File: config.mk
export PLATFORM = asap7
export DESIGN_NAME = intr_ctrl
export DESIGN_NICKNAME = d
export VERILOG_FILES = /design/src/rtl/intr_ctrl.sv
export SDC_FILE = /design/constraint.sdc
export NUM_CORES = 1
export LEC_CHECK = 0
export BUFFER_PORTS_ARGS = -buffer_cell BUFx2_ASAP7_75t_R
export CORE_ASPECT_RATIO = 1.1
export CORE_MARGIN = 1.2
export CORE_UTILIZATION = 56
export CORNER = BC
export CTS_BUF_LIST = BUFx16f_ASAP7_75t_R
export DETAILED_ROUTE_END_ITERATION = 12
export PLACE_DENSITY = 0.83
export SLEW_MARGIN = 15
export SYNTH_ARGS = -nofsm -noshare
export SYNTH_HDL_FRONTEND = slang
export SYNTH_SLANG_ARGS = --single-unit
File: constraint.sdc
# times in ps, capacitances in fF
create_clock -name clk -period 790 [get_ports clk]
set_input_delay 79 -clock clk [delete_from_list [all_inputs] [get_ports clk]]
set_output_delay 79 -clock clk [all_outputs]
set_load 0.5 [all_outputs]
File: src/rtl/intr_ctrl.sv
// intr_ctrl -- multi-channel interrupt controller feeding g_interrupt.
//
// Collects NCH asynchronous interrupt lines. Each line can be enabled,
// set to edge or level mode, and given a priority. A global threshold
// filters the lines, and claim/complete sequencing controls the
// in-service state. Software reaches the block through the word-addressed
// dma I/O register port. The CPU sees a single registered g_interrupt.
//
// Register map (word offset from BASE_ADR):
//   0      ENABLE     RW
//   1      MODE       RW  (1 = edge, 0 = level)
//   2      PENDING    RO for level bits, W1C for edge bits
//   3      THRESHOLD  RW
//   4      CLAIM on read, COMPLETE on write
//   8+i    PRIORITY of channel i, RW
//
// Ports:
//   clk          clock
//   rst_n        synchronous reset, active high (1 = reset)
//   irq_in       asynchronous interrupt lines
//   csr_meie     machine external interrupt enable
//   io_we        register write strobe
//   io_wadr      write word address [15:2]
//   io_wdata     write data
//   io_re        register read strobe
//   io_radr      read word address [15:2]
//   io_rdata     read data, valid the cycle after io_re
//   g_interrupt  interrupt request to the CPU
//   in_service   channels that are claimed and not yet completed

module intr_ctrl #(
   parameter int          NCH      = 8,
   parameter int          PRIO_W   = 3,
   parameter logic [13:0] BASE_ADR = 14'h3F00
) (
   input  logic              clk,
   input  logic              rst_n,
   input  logic [NCH-1:0]    irq_in,
   input  logic              csr_meie,
   input  logic              io_we,
   input  logic [13:0]       io_wadr,
   input  logic [31:0]       io_wdata,
   input  logic              io_re,
   input  logic [13:0]       io_radr,
   output logic [31:0]       io_rdata,
   output logic              g_interrupt,
   output logic [NCH-1:0]    in_service
);

   logic [NCH-1:0]    sync1;
   logic [NCH-1:0]    sync2;
   logic [NCH-1:0]    prev;
   logic [NCH-1:0]    pending;
   logic [NCH-1:0]    enable;
   logic [NCH-1:0]    mode;
   logic [PRIO_W-1:0] threshold;
   logic [PRIO_W-1:0] prio [NCH];

   logic [13:0]       w_off;
   logic [13:0]       r_off;
   logic              w_hit;
   logic              r_hit;
   logic [4:0]        w_sel;
   logic [4:0]        r_sel;
   logic              claim;
   logic              complete;
   logic              w1c;

   logic [NCH-1:0]    rise;
   logic [NCH-1:0]    eligible;
   logic              win_valid;
   logic [4:0]        win_idx;
   logic [PRIO_W-1:0] win_prio;
   logic [NCH-1:0]    claim_mask;
   logic [NCH-1:0]    cmp_mask;
   logic [NCH-1:0]    pending_n;
   logic [31:0]       rd_val;

   // Offset-based decode tolerates a base that is not 32-word aligned.
   assign w_off    = io_wadr - BASE_ADR;
   assign r_off    = io_radr - BASE_ADR;
   assign w_hit    = io_we && (w_off < 14'd32);
   assign r_hit    = io_re && (r_off < 14'd32);
   assign w_sel    = w_off[4:0];
   assign r_sel    = r_off[4:0];
   assign claim    = r_hit && (r_sel == 5'd4);
   assign complete = w_hit && (w_sel == 5'd4);
   assign w1c      = w_hit && (w_sel == 5'd2);

   assign rise = sync2 & ~prev;

   always_comb begin
      eligible = '0;
      for (int i = 0; i < NCH; i++) begin
         eligible[i] = pending[i] & enable[i] & ~in_service[i] & (prio[i] > threshold);
      end
   end

   // Scan from the top index down with >= so that, among equal priorities,
   // the lowest index is the last one to win.
   always_comb begin
      win_valid = 1'b0;
      win_idx   = '0;
      win_prio  = '0;
      for (int i = NCH - 1; i >= 0; i--) begin
         if (eligible[i] && (prio[i] >= win_prio)) begin
            win_valid = 1'b1;
            win_idx   = 5'(i);
            win_prio  = prio[i];
         end
      end
   end

   always_comb begin
      claim_mask = '0;
      cmp_mask   = '0;
      for (int i = 0; i < NCH; i++) begin
         claim_mask[i] = claim & win_valid & (win_idx == 5'(i));
         cmp_mask[i]   = complete & (io_wdata == 32'(i + 1));
      end
   end

   // Edge bits: a new rising edge wins over a same-cycle claim or W1C clear.
   always_comb begin
      pending_n = '0;
      for (int i = 0; i < NCH; i++) begin
         if (mode[i]) begin
            pending_n[i] = rise[i] | (pending[i] & ~claim_mask[i] & ~(w1c & io_wdata[i]));
         end else begin
            pending_n[i] = sync2[i];
         end
      end
   end

   always_comb begin
      rd_val = '0;
      case (r_sel)
         5'd0: rd_val[NCH-1:0]    = enable;
         5'd1: rd_val[NCH-1:0]    = mode;
         5'd2: rd_val[NCH-1:0]    = pending;
         5'd3: rd_val[PRIO_W-1:0] = threshold;
         5'd4: rd_val[4:0]        = win_valid ? (win_idx + 5'd1) : 5'd0;
         default: begin
            for (int i = 0; i < NCH; i++) begin
               if (r_sel == 5'(8 + i)) begin
                  rd_val[PRIO_W-1:0] = prio[i];
               end
            end
         end
      endcase
   end

   always_ff @(posedge clk) begin
      if (rst_n) begin
         sync1       <= '0;
         sync2       <= '0;
         prev        <= '0;
         pending     <= '0;
         enable      <= '0;
         mode        <= '0;
         threshold   <= '0;
         in_service  <= '0;
         io_rdata    <= '0;
         g_interrupt <= 1'b0;
         for (int i = 0; i < NCH; i++) begin
            prio[i] <= '0;
         end
      end else begin
         sync1       <= irq_in;
         sync2       <= sync1;
         prev        <= sync2;
         pending     <= pending_n;
         g_interrupt <= csr_meie & (|eligible);
         io_rdata    <= r_hit ? rd_val : 32'd0;

         // The claimed winner is never in service, so set and clear cannot collide.
         in_service  <= (in_service & ~cmp_mask) | claim_mask;

         if (w_hit && (w_sel == 5'd0)) begin
            enable <= io_wdata[NCH-1:0];
         end
         if (w_hit && (w_sel == 5'd1)) begin
            mode <= io_wdata[NCH-1:0];
         end
         if (w_hit && (w_sel == 5'd3)) begin
            threshold <= io_wdata[PRIO_W-1:0];
         end
         for (int i = 0; i < NCH; i++) begin
            if (w_hit && (w_sel == 5'(8 + i))) begin
               prio[i] <= io_wdata[PRIO_W-1:0];
            end
         end
      end
   end

endmodule

==> flow_metrics.env, run 1 <==
export IMPL_status="completed"
export IMPL_dieHeight_um=15.1
export IMPL_max_stage_delay_ps=63
export IMPL_gp_congestion=0.606
export IMPL_viasPerCell=7.69
export IMPL_cts_resized=0
export IMPL_hold_buffers=0
export IMPL_path_class="reg2reg"
export IMPL_maxCapViolations=0
export IMPL_worst_pin_slew_ps=170
export IMPL_start_util_pct=57.5
export IMPL_crit_top_cell="OA211x2"
export IMPL_rows=46
export IMPL_die_w_um=13.9
export IMPL_synth_comb_area_leader="compound AO/OA/AOI/OAI gates"
export IMPL_cts_root_buf="BUFx16f"
export IMPL_syn_area_um2=82.1
export IMPL_synth_top_area_cell="DFFHQNx1"
export IMPL_synthAdderAreaFrac_pct=1.60
export IMPL_rsz0062_at_grt="false"
export IMPL_globalRouteOverflowTotal=0
export IMPL_final_common_cell="DFFHQNx1"
export IMPL_wirelength_um=1920
export IMPL_grt_pass1_wl_um=2950
export IMPL_path_max_fanout=11
export IMPL_ir_worst_vdd_mv=2.21
export IMPL_drc_errors=0
export IMPL_final_nets=826
export IMPL_cp_end_kind="flop"
export IMPL_nFillCells=730
export IMPL_cp_data_arrival_time_ps=555
export IMPL_vias=6540
export IMPL_antenna_diode_count=0
export IMPL_synth_avg_cell_area_um2=0.120
export IMPL_worstPathRequired_ps=818
export IMPL_coreArea_um2=143
export IMPL_dp_worst_setup_slack_ps=267
export IMPL_clk_latency_ps=40
export IMPL_avgRoutedWirePerCell_um=2.26
export IMPL_skew_ps=4.62
export IMPL_cp_slowest_cell="DFFHQNx1"
export IMPL_regArea_um2=26.8
export IMPL_ys_seq_area_share_pct=32.7
export IMPL_fin_util_pct=64.7
export IMPL_synthToLayoutAreaGrowth_pct=12.6
export IMPL_hold_worst_slack_ps=29.0
export IMPL_finalSetupTns_ps=0
export IMPL_final_max_slew_viol_count=0
export IMPL_dieArea_um2=211
export IMPL_worstSetupStartpointType="flop"
export IMPL_slew_headroom_pct=46.8
export IMPL_synth_warnings=1
export IMPL_synth_cells=685
export IMPL_globalRouteTotalUtil_pct=10.9
export IMPL_clk_path_buf_depth=2
export IMPL_worstPathCellList="OA211x2, OA211x2, AOI211x1, AND3x1, OA21x2, AOI211x1, OA33x2, AO31x2, AO31x2, AO21x1, OA211x2, NOR3x1, AO221x1, AND4x1, XOR2x2, OR3x1, AOI21x1"
export IMPL_final_cell_mix="92 x DFFHQNx1, 89 x BUFx2, 81 x INVx1"
export IMPL_hold_viol=0
export IMPL_synth_seq_cells=92
export IMPL_post_route_period_util_pct=66.7
export IMPL_synth_compound_area_share_pct=28.7
export IMPL_cts_buffers=9
export IMPL_htreeDepth=3
export IMPL_p_leak_nw=61.7
export IMPL_power_density_nw_per_um2=4460
export IMPL_yosys_area_share_simple_pct=27.2
export IMPL_fin_crit_ps=527
export IMPL_setup_slack_ps=263
export IMPL_dpl_hpwl_um=1510
export IMPL_cts_setup_buffers=0
export IMPL_clkSlewWorstSetupHoldPaths_ps=14
export IMPL_port_buffer_count=89
export IMPL_drtIter0Drc=186
export IMPL_synth_area_top_cells="DFFHQNx1 33%, OA211x2 6.1%, OR3x1 5.9%, NAND2x1 5.1%, BUFx2 4.6%"
export IMPL_synth_distinct_cells=44
export IMPL_multi_input_area_um2=47.4
export IMPL_drive_gt1_share_pct=36.3
export IMPL_tritoncts="done"
export IMPL_max_freq_mhz=1900
export IMPL_cts_sink_count=92
export IMPL_finalSetupViolCount=0
export IMPL_grt_max_degree=45
export IMPL_min_path_type="reg2reg"
export IMPL_drt_first_pass_iters=4
export IMPL_pin_count=114
export IMPL_first_global_vias=6036
export IMPL_synthXorXnorAreaFrac_pct=0.195
export IMPL_synth_top_area_share_pct=32.7
export IMPL_ant_nets=0
==> registers in the layout, indices dropped and copies added, names as in the netlist, 8 cells and up <==
signal / cells
prio: 24
enable: 8
pending: 8
in_service: 8
mode: 8
sync1: 8
io_rdata: 8
prev: 8
sync2: 8
==> routing by layer <==
| metal | part of all wire (%) | vias to the layer above | GRT usage, % | wire length (um) |
|---|---|---|---|---|
| M7 | 0 | - | 0 | 0 |
| M6 | 0 | 0 | 0 | 0 |
| M5 | 4.0 | 0 | 3.52 | 77 |
| M4 | 13 | 81 | 3.12 | 252 |
| M3 | 49 | 548 | 22.0 | 939 |
| M2 | 34 | 3410 | 24.4 | 648 |
| M1 | - | 2501 | - | - |
==> through the flow <==
| step | total power (W) | cells | area, um2 |
|---|---|---|---|
| finish | 0.000412 | 850 | 92.5 |
| global route | 0.000419 | 850 | 92.5 |
| CTS | 0.000412 | 850 | 92.5 |
| detailed placement | 0.000208 | 834 | 88.1 |
| global placement | 0.000208 | 834 | 88.1 |
| floorplan | 0.000201 | 708 | 83.1 |
==> worst max-delay path, delay by kind of cell, from the launching register on <==
kind / cells / cell delay (ps)
AOI/OAI and AO/OA: 12 / 308
and+or+nand+nor: 4 / 112
DFF: 1 / 63
xor gates and xnor gates: 1 / 27
==> final cells by class <==
cell class                 count  area share [%]
clock buffer                  11            3.82
timing repair buffer          90            7.11
tie                           24            1.14
inverter                      81            3.85
multi-input combinational    455            51.3
sequential                    92            29.0
tap                           92            2.90
clock inverter                 5           0.915
==> final timing paths <==
kind | to | startpoint | slack, ps | depth (start not counted)
setup reg to reg | io_rdata[2] | threshold[0] | 263 | 17
hold / removal | sync2[1] | sync1[1] | 29 | 1
setup / recovery | io_rdata[2] | threshold[0] | 263 | 17
hold reg to reg | sync2[1] | sync1[1] | 29 | 1
==> power breakdown <==
group,leakage [nW],switching (W),internal (W),total [W]
logic,42.7,0.0000139,0.0000101,0.0000241
clock network,3.91,0.0000786,0.000130,0.000209
registers,15.1,0.00000119,0.000178,0.000180
==> cells in the mapped netlist, drive strengths merged <==
cell type and instances:
AND4 14, AO221 4, OA211 43, AOI21 15, AO32 2, AO31 2, BUF 56, NAND2 49
MAJ 10, NOR2 35, OA33 3, OA21 37, OR2 13, OR5 2, AND5 4, OR3 55
AOI211 3, AO211 2, TIELO 1, OAI21 25, AO22 2, NAND3 1, OA31 3, OA222 6
OA22 6, OAI22 4, AND2 35, NOR3 2, OR4 17, DFFHQN 92, AO21 45, XOR2 1
INV 81, AND3 15
==> kinds of logic after synthesis <==
| group | after synthesis |
|---|---|
| compound gates | 202 |
| flops | 92 |
| xor+xnor | 1 |
| fa+ha+maj | 10 |
| buf+inv | 137 |
| simple gates | 242 |
| other cells | 1 |
No activity file was read; power rests on OpenSTA's default activity.
==> run 2: changes to the inputs <==
--- a/config.mk
+++ b/config.mk
@@ -8,11 +8,11 @@
 export BUFFER_PORTS_ARGS = -buffer_cell BUFx2_ASAP7_75t_R
 export CORE_ASPECT_RATIO = 1.1
 export CORE_MARGIN = 1.2
-export CORE_UTILIZATION = 56
+export CORE_UTILIZATION = 52
 export CORNER = BC
 export CTS_BUF_LIST = BUFx16f_ASAP7_75t_R
 export DETAILED_ROUTE_END_ITERATION = 12
-export PLACE_DENSITY = 0.83
+export PLACE_DENSITY = 0.81
 export SLEW_MARGIN = 15
 export SYNTH_ARGS = -nofsm -noshare
 export SYNTH_HDL_FRONTEND = slang
==> constraint.sdc (replaced) <==
# times in ps, capacitances in fF
create_clock -name clk -period 450 [get_ports clk]
set_input_delay 45 -clock clk [delete_from_list [all_inputs] [get_ports clk]]
set_output_delay 45 -clock clk [all_outputs]
set_load 0.5 [all_outputs]
==> run 2 against run 1 <==
The flow now finishes with violations (setup timing). Global-route usage hardly changed. Utilization is 1.0 points lower. Sequential power is 75% higher. Critical path type unchanged. Highest routed layer unchanged.
==> flow_metrics.env, run 2 (synthesis results as in run 1) <==
export IMPL_status="finished with violations"
export IMPL_violations="setup timing"
export IMPL_cts_buffers=9
export IMPL_drtIter0Drc=195
export IMPL_fin_cells=925
export IMPL_hold_viol=0
export IMPL_cp_data_arrival_time_ps=505
export IMPL_regMostFlops="prio"
export IMPL_final_nets=897
export IMPL_m2_length_um=613
export IMPL_finalSetupViolCount=20
export IMPL_start_util_pct=53.1
export IMPL_antenna_diode_count=0
export IMPL_grt_pass1_wl_um=3200
export IMPL_clk_path_buf_depth=2
export IMPL_wl_m4_um=239
export IMPL_port_buffer_count=89
export IMPL_drc_errors=0
export IMPL_rsz0062_at_grt="true"
export IMPL_clk_latency_ps=39
export IMPL_cts_root_buf="BUFx16f"
export IMPL_p_leak_nw=71.3
export IMPL_final_max_slew_viol_count=0
export IMPL_die_w_um=14.4
export IMPL_max_freq_mhz=2080
export IMPL_drt_first_pass_iters=4
export IMPL_power_density_nw_per_um2=7080
export IMPL_cp_top_family="compound AO/OA/AOI/OAI gates"
export IMPL_post_route_period_util_pct=107
export IMPL_reg2reg_from="threshold[0]"
export IMPL_wirelength_um=2060
export IMPL_path_buf_inv=1
export IMPL_reg2reg_depth=19
export IMPL_pin_count=114
export IMPL_cts_sink_count=92
export IMPL_setup_slack_ps=-31.1
export IMPL_r2r_end="in_service[4]"
export IMPL_gp_congestion=0.644
export IMPL_cp_slowest_cell="DFFHQNx1"
export IMPL_ant_nets=0
export IMPL_largest_reg_flops=24
export IMPL_final_cell_mix="92 x DFFHQNx1, 89 x BUFx2, 80 x INVx1"
export IMPL_dieArea_um2=224
export IMPL_worstHoldStart="csr_meie"
export IMPL_max_stage_delay_ps=45
export IMPL_maxCapViolations=0
export IMPL_viasPerCell=7.49
export IMPL_min_path_type="in2reg"
export IMPL_first_global_vias=6696
export IMPL_hold_worst_slack_ps=16.8
export IMPL_worst_pin_slew_ps=119
export IMPL_htreeDepth=3
export IMPL_drive_gt1_share_pct=42.1
export IMPL_rrSetupSlack_ps=-31
export IMPL_slew_headroom_pct=62.8
export IMPL_final_common_cell="DFFHQNx1"
export IMPL_dieHeight_um=15.6
export IMPL_m3_length_um=1080
export IMPL_globalRouteOverflowTotal=0
export IMPL_power_total_w=0.000697
export IMPL_cp_end_kind="flop"
export IMPL_avgRoutedWirePerCell_um=2.22
export IMPL_synthToLayoutAreaGrowth_pct=19.9
export IMPL_placed_cells=901
export IMPL_globalRouteTotalUtil_pct=11.0
export IMPL_min_to="g_interrupt"
export IMPL_clkSlewWorstSetupHoldPaths_ps=11
export IMPL_min_path_cells=2
export IMPL_path_class="reg2reg"
export IMPL_nFillCells=753
export IMPL_ir_worst_vdd_mv=2.72
export IMPL_dp_worst_setup_slack_ps=-37.6
export IMPL_skew_ps=3.65
export IMPL_path_max_fanout=6
export IMPL_worstSetupStartpointType="flop"
export IMPL_dpl_hpwl_um=1620
export IMPL_tritoncts="done"
export IMPL_vias=6928
export IMPL_grt_max_degree=44
export IMPL_rows=48
export IMPL_coreArea_um2=155
export IMPL_worstPathRequired_ps=474
export IMPL_fin_crit_ps=481
export IMPL_worstPathCellList="BUFx3, AO21x1, AOI21x1, AO211x2, OA211x2, OA21x2, AOI211x1, OA33x2, AO31x2, AO31x2, AO21x1, OA211x2, OA31x2, AO221x2, AND4x1, AO221x2, AND3x2, OR3x1, AOI21x1"
run 2: cell count changes in the layout (fill, tap and decap cells not counted), sizes merged:
cell	previous run	this run
BUF	101	170
INV	84	87
CKINVDC	2	1
run 2: worst register-to-register path, delay by kind of cell (launching register included):
kind	cells	stage delay, ps
flip-flops	1	45
buffers and inverters	1	21
AO/OA/AOI/OAI	15	338
AND/OR/NAND/NOR	3	62
run 2: area by class of cell:
type | count | area, um2 | area share, %
clock buffer | 9 | 2.89 | 2.93
inverter | 81 | 3.56 | 3.61
timing repair buffer | 161 | 13.0 | 13.2
clock inverter | 7 | 0.948 | 0.962
tie | 24 | 1.05 | 1.07
tap | 96 | 2.80 | 2.84
multi-input combinational | 455 | 47.5 | 48.2
sequential | 92 | 26.8 | 27.2
run 2: where the power goes:
part	internal [W]	total (W)	switching (W)	leakage (nW)
logic	0.0000180	0.0000430	0.0000249	52.7
registers	0.000313	0.000315	0.00000213	15.1
clock network	0.000194	0.000339	0.000145	3.52
run 2: what timing repair did:
action	CTS	global route
pin swaps	13	7
setup buffers	5	3
gates resized for setup	2	0
hold buffers	0	0
cloned	0	0
setup endpoints to repair	20	20
run 2: worst max path at each step:
stage,to,startpoint,cells past startpoint
after CTS,pending[4],prio[1][9],19
after floorplan,in_service[1],prio[1][9],20
after global placement,in_service[1],prio[1][9],19
after detailed placement,in_service[1],prio[1][9],19
after global routing,in_service[4],prio[1][9],19
final,in_service[4],threshold[0],19
run 2: routing by layer:
metal  GRT usage [%]  vias up  part of all wire [%]
M6                 0        0                     0
M2              21.2     3611                    30
M7                 0        -                     0
M1                 -     2643                     -
M5              3.91        0                   5.7
M4              2.99      117                    12
M3              24.7      557                    53
run 2: per-stage QoR:
stage                     instance area [um2]  utilization (%)  TNS, ps
after floorplan                          83.2                -     -347
after global placement                   93.8             60.7     -418
after detailed placement                 93.8             60.7     -634
after CTS                                98.2             63.5     -405
after global routing                     98.5             63.7     -728
final                                    98.5             63.7     -513
==> run 3: changes to the inputs <==
--- a/config.mk
+++ b/config.mk
@@ -8,11 +8,11 @@
 export BUFFER_PORTS_ARGS = -buffer_cell BUFx2_ASAP7_75t_R
 export CORE_ASPECT_RATIO = 1.1
 export CORE_MARGIN = 1.2
-export CORE_UTILIZATION = 52
+export CORE_UTILIZATION = 56
 export CORNER = BC
 export CTS_BUF_LIST = BUFx16f_ASAP7_75t_R
 export DETAILED_ROUTE_END_ITERATION = 12
-export PLACE_DENSITY = 0.81
+export PLACE_DENSITY = 0.83
 export SLEW_MARGIN = 15
 export SYNTH_ARGS = -nofsm -noshare
 export SYNTH_HDL_FRONTEND = slang
==> constraint.sdc (replaced) <==
# times in ps, capacitances in fF
create_clock -name clk -period 470 [get_ports clk]
set_input_delay 47 -clock clk [delete_from_list [all_inputs] [get_ports clk]]
set_output_delay 47 -clock clk [all_outputs]
set_load 0.5 [all_outputs]
==> run 3 against run 2 <==
The flow still finishes with violations (setup timing). Die area is 6.0% lower. Clock skew grew 0.42 ps. Hold slack better by 1.6 ps. Non-clock buffer count down 10. Sequential power is 4% lower. Clock-buffer cell count stayed put. Global-route usage up 0.62 points. Cell count fell by 1.5%. Sequential cell count stayed put. Combinational power shrank 4%. Setup slack improved by 20 ps. Critical path type unchanged. Largest cell class unchanged. Highest routed layer is now M7.
==> flow_metrics.env, run 3 (synthesis results as in run 1) <==
export IMPL_max_freq_mhz=2080
export IMPL_coreArea_um2=143
export IMPL_final_nets=887
export IMPL_worstSetupStartpointType="flop"
export IMPL_fin_util_pct=68.4
export IMPL_ant_nets=0
export IMPL_max_stage_delay_ps=45
export IMPL_p_switching_w=0.000161
export IMPL_avgRoutedWirePerCell_um=2.24
export IMPL_cts_sink_count=92
export IMPL_first_global_vias=6369
export IMPL_min_path_cells=2
export IMPL_netSwitchingFraction_pct=24.3
export IMPL_setup_slack_ps=-11.5
export IMPL_htreeDepth=3
export IMPL_die_w_um=13.9
export IMPL_pwr_share_clk_pct=48.3
export IMPL_worstPathCellList="OA211x2, OA21x2, AO32x2, BUFx3, AO21x1, AO21x1, OA21x2, OR3x1, OR2x2, AND2x2, AO21x1, OA211x2, OA31x2, AO221x2, AND4x1, AO221x2, AND3x2, OR3x1, AO21x2"
export IMPL_wirelength_um=2040
export IMPL_p_leak_nw=70.2
export IMPL_nFillCells=706
export IMPL_vias=6808
export IMPL_port_buffer_count=89
export IMPL_pin_count=114
export IMPL_cts_buffers=9
export IMPL_gp_congestion=0.630
export IMPL_tritoncts="done"
export IMPL_start_util_pct=57.5
export IMPL_rsz0062_at_grt="true"
export IMPL_drive_gt1_share_pct=41.6
export IMPL_post_route_period_util_pct=102
export IMPL_final_cell_mix="91 x DFFHQNx1, 89 x BUFx2, 81 x INVx1"
export IMPL_maxCapViolations=0
export IMPL_cp_data_arrival_time_ps=515
export IMPL_final_max_slew_viol_count=0
export IMPL_finalSetupViolCount=19
export IMPL_synthToLayoutAreaGrowth_pct=19.0
export IMPL_dieHeight_um=15.1
export IMPL_status="finished with violations"
export IMPL_power_total_w=0.000663
export IMPL_hold_buffers=0
export IMPL_drc_errors=0
export IMPL_regMostFlops="prio"
export IMPL_antenna_diode_count=0
export IMPL_cts_root_buf="BUFx16f"
export IMPL_rows=46
export IMPL_viasPerCell=7.47
export IMPL_path_buf_inv=1
export IMPL_globalRouteTotalUtil_pct=11.6
export IMPL_hold_viol=0
export IMPL_slew_headroom_pct=60.7
export IMPL_power_density_nw_per_um2=6780
export IMPL_reg2reg_depth=19
export IMPL_dieArea_um2=211
export IMPL_p_int_w=0.000501
export IMPL_cp_slowest_cell="DFFHQNx1"
export IMPL_crit_top_cell="AO21x1"
export IMPL_final_common_cell="DFFHQNx1"
export IMPL_cp_end_kind="flop"
export IMPL_clk_path_buf_depth=2
export IMPL_clkSlewWorstSetupHoldPaths_ps=11
export IMPL_grt_pass1_wl_um=3100
export IMPL_violations="setup timing"
export IMPL_pwr_share_comb_pct=6.2
export IMPL_clk_latency_ps=40
export IMPL_globalRouteOverflowTotal=0
export IMPL_worst_pin_slew_ps=126
export IMPL_worstPathRequired_ps=503
export IMPL_skew_ps=4.07
export IMPL_grt_max_degree=44
export IMPL_path_depth=19
export IMPL_largest_reg_flops=24
export IMPL_path_max_fanout=6
export IMPL_pwr_share_seq_pct=45.5
export IMPL_cp_top_family="compound AO/OA/AOI/OAI gates"
export IMPL_fin_crit_ps=482
export IMPL_dpl_hpwl_um=1590
export IMPL_min_path_type="in2reg"
export IMPL_path_class="reg2reg"
export IMPL_drtIter0Drc=174
export IMPL_ir_worst_vdd_mv=2.82
export IMPL_drt_first_pass_iters=6
[run 3: layer usage]
layer / up-vias / routed length, um / part of all wire (%) / track usage, %
M7: - / 3 / 0.15 / 0.163
M6: 2 / 0 / 0 / 0
M5: 2 / 69 / 3.4 / 3.56
M4: 69 / 269 / 13 / 3.89
M3: 562 / 1020 / 50 / 24.2
M2: 3550 / 679 / 33 / 24.4
M1: 2623 / - / - / -
[run 3: timing repair]
| item | CTS | global route |
|---|---|---|
| setup buffers | 2 | 7 |
| pin swaps | 0 | 24 |
| setup endpoints to repair | 20 | 20 |
| gates resized for setup | 1 | 5 |
[run 3: area by class of cell]
cell class | instances | area, um2 | area share, %
clock inverter | 7 | 1.08 | 1.10
clock buffer | 9 | 2.89 | 2.95
timing repair buffer | 151 | 12.1 | 12.4
sequential | 92 | 26.8 | 27.5
multi-input combinational | 455 | 47.5 | 48.6
inverter | 81 | 3.57 | 3.65
tap | 92 | 2.68 | 2.74
tie | 24 | 1.05 | 1.07
[run 3: worst paths after layout]
path,from,end,slack (ps)
worst max-delay path,threshold[0],pending[4],-12
worst min register to register,sync1[7],sync2[7],33
worst min-delay path,irq_in[7],sync1[7],18
worst max register to register,threshold[0],pending[4],-12
[run 3: worst register-to-register path, stage by stage, from the launching register on]
cell and delay (ps):
DFFHQNx1 45, OA211x2 35, OA21x2 21, AO32x2 32, BUFx3 16, AO21x1 20, AO21x1 22, OA21x2 15
OR3x1 23, OR2x2 21, AND2x2 15, AO21x1 16, OA211x2 34, OA31x2 19, AO221x2 34, AND4x1 18
AO221x2 31, AND3x2 17, OR3x1 25, AO21x2 19
[run 3: metrics by stage]
| stage | hold slack [ps] | cells | cell area [um2] | setup WS [ps] | setup TNS, ps |
|---|---|---|---|---|---|
| CTS | 17.7 | 904 | 96.9 | -6.03 | -57.5 |
| global placement | 32.9 | 886 | 92.8 | -3.47 | -16.4 |
| detailed placement | 33.2 | 886 | 92.8 | -14.2 | -154 |
| floorplan | 32.8 | 708 | 83.1 | -6.05 | -23.1 |
| global route | 18.2 | 911 | 97.7 | -17.8 | -259 |
| finish | 18.4 | 911 | 97.7 | -11.5 | -147 |
[run 3: power groups by stage]
| stage | Clock, W | Combinational (W) | Sequential [W] |
|---|---|---|---|
| floorplan | 0 | 0.0000272 | 0.000310 |
| global placement | 0 | 0.0000397 | 0.000310 |
| detailed placement | 0 | 0.0000404 | 0.000310 |
| CTS | 0.000319 | 0.0000405 | 0.000302 |
| global route | 0.000328 | 0.0000429 | 0.000302 |
| finish | 0.000320 | 0.0000411 | 0.000302 |
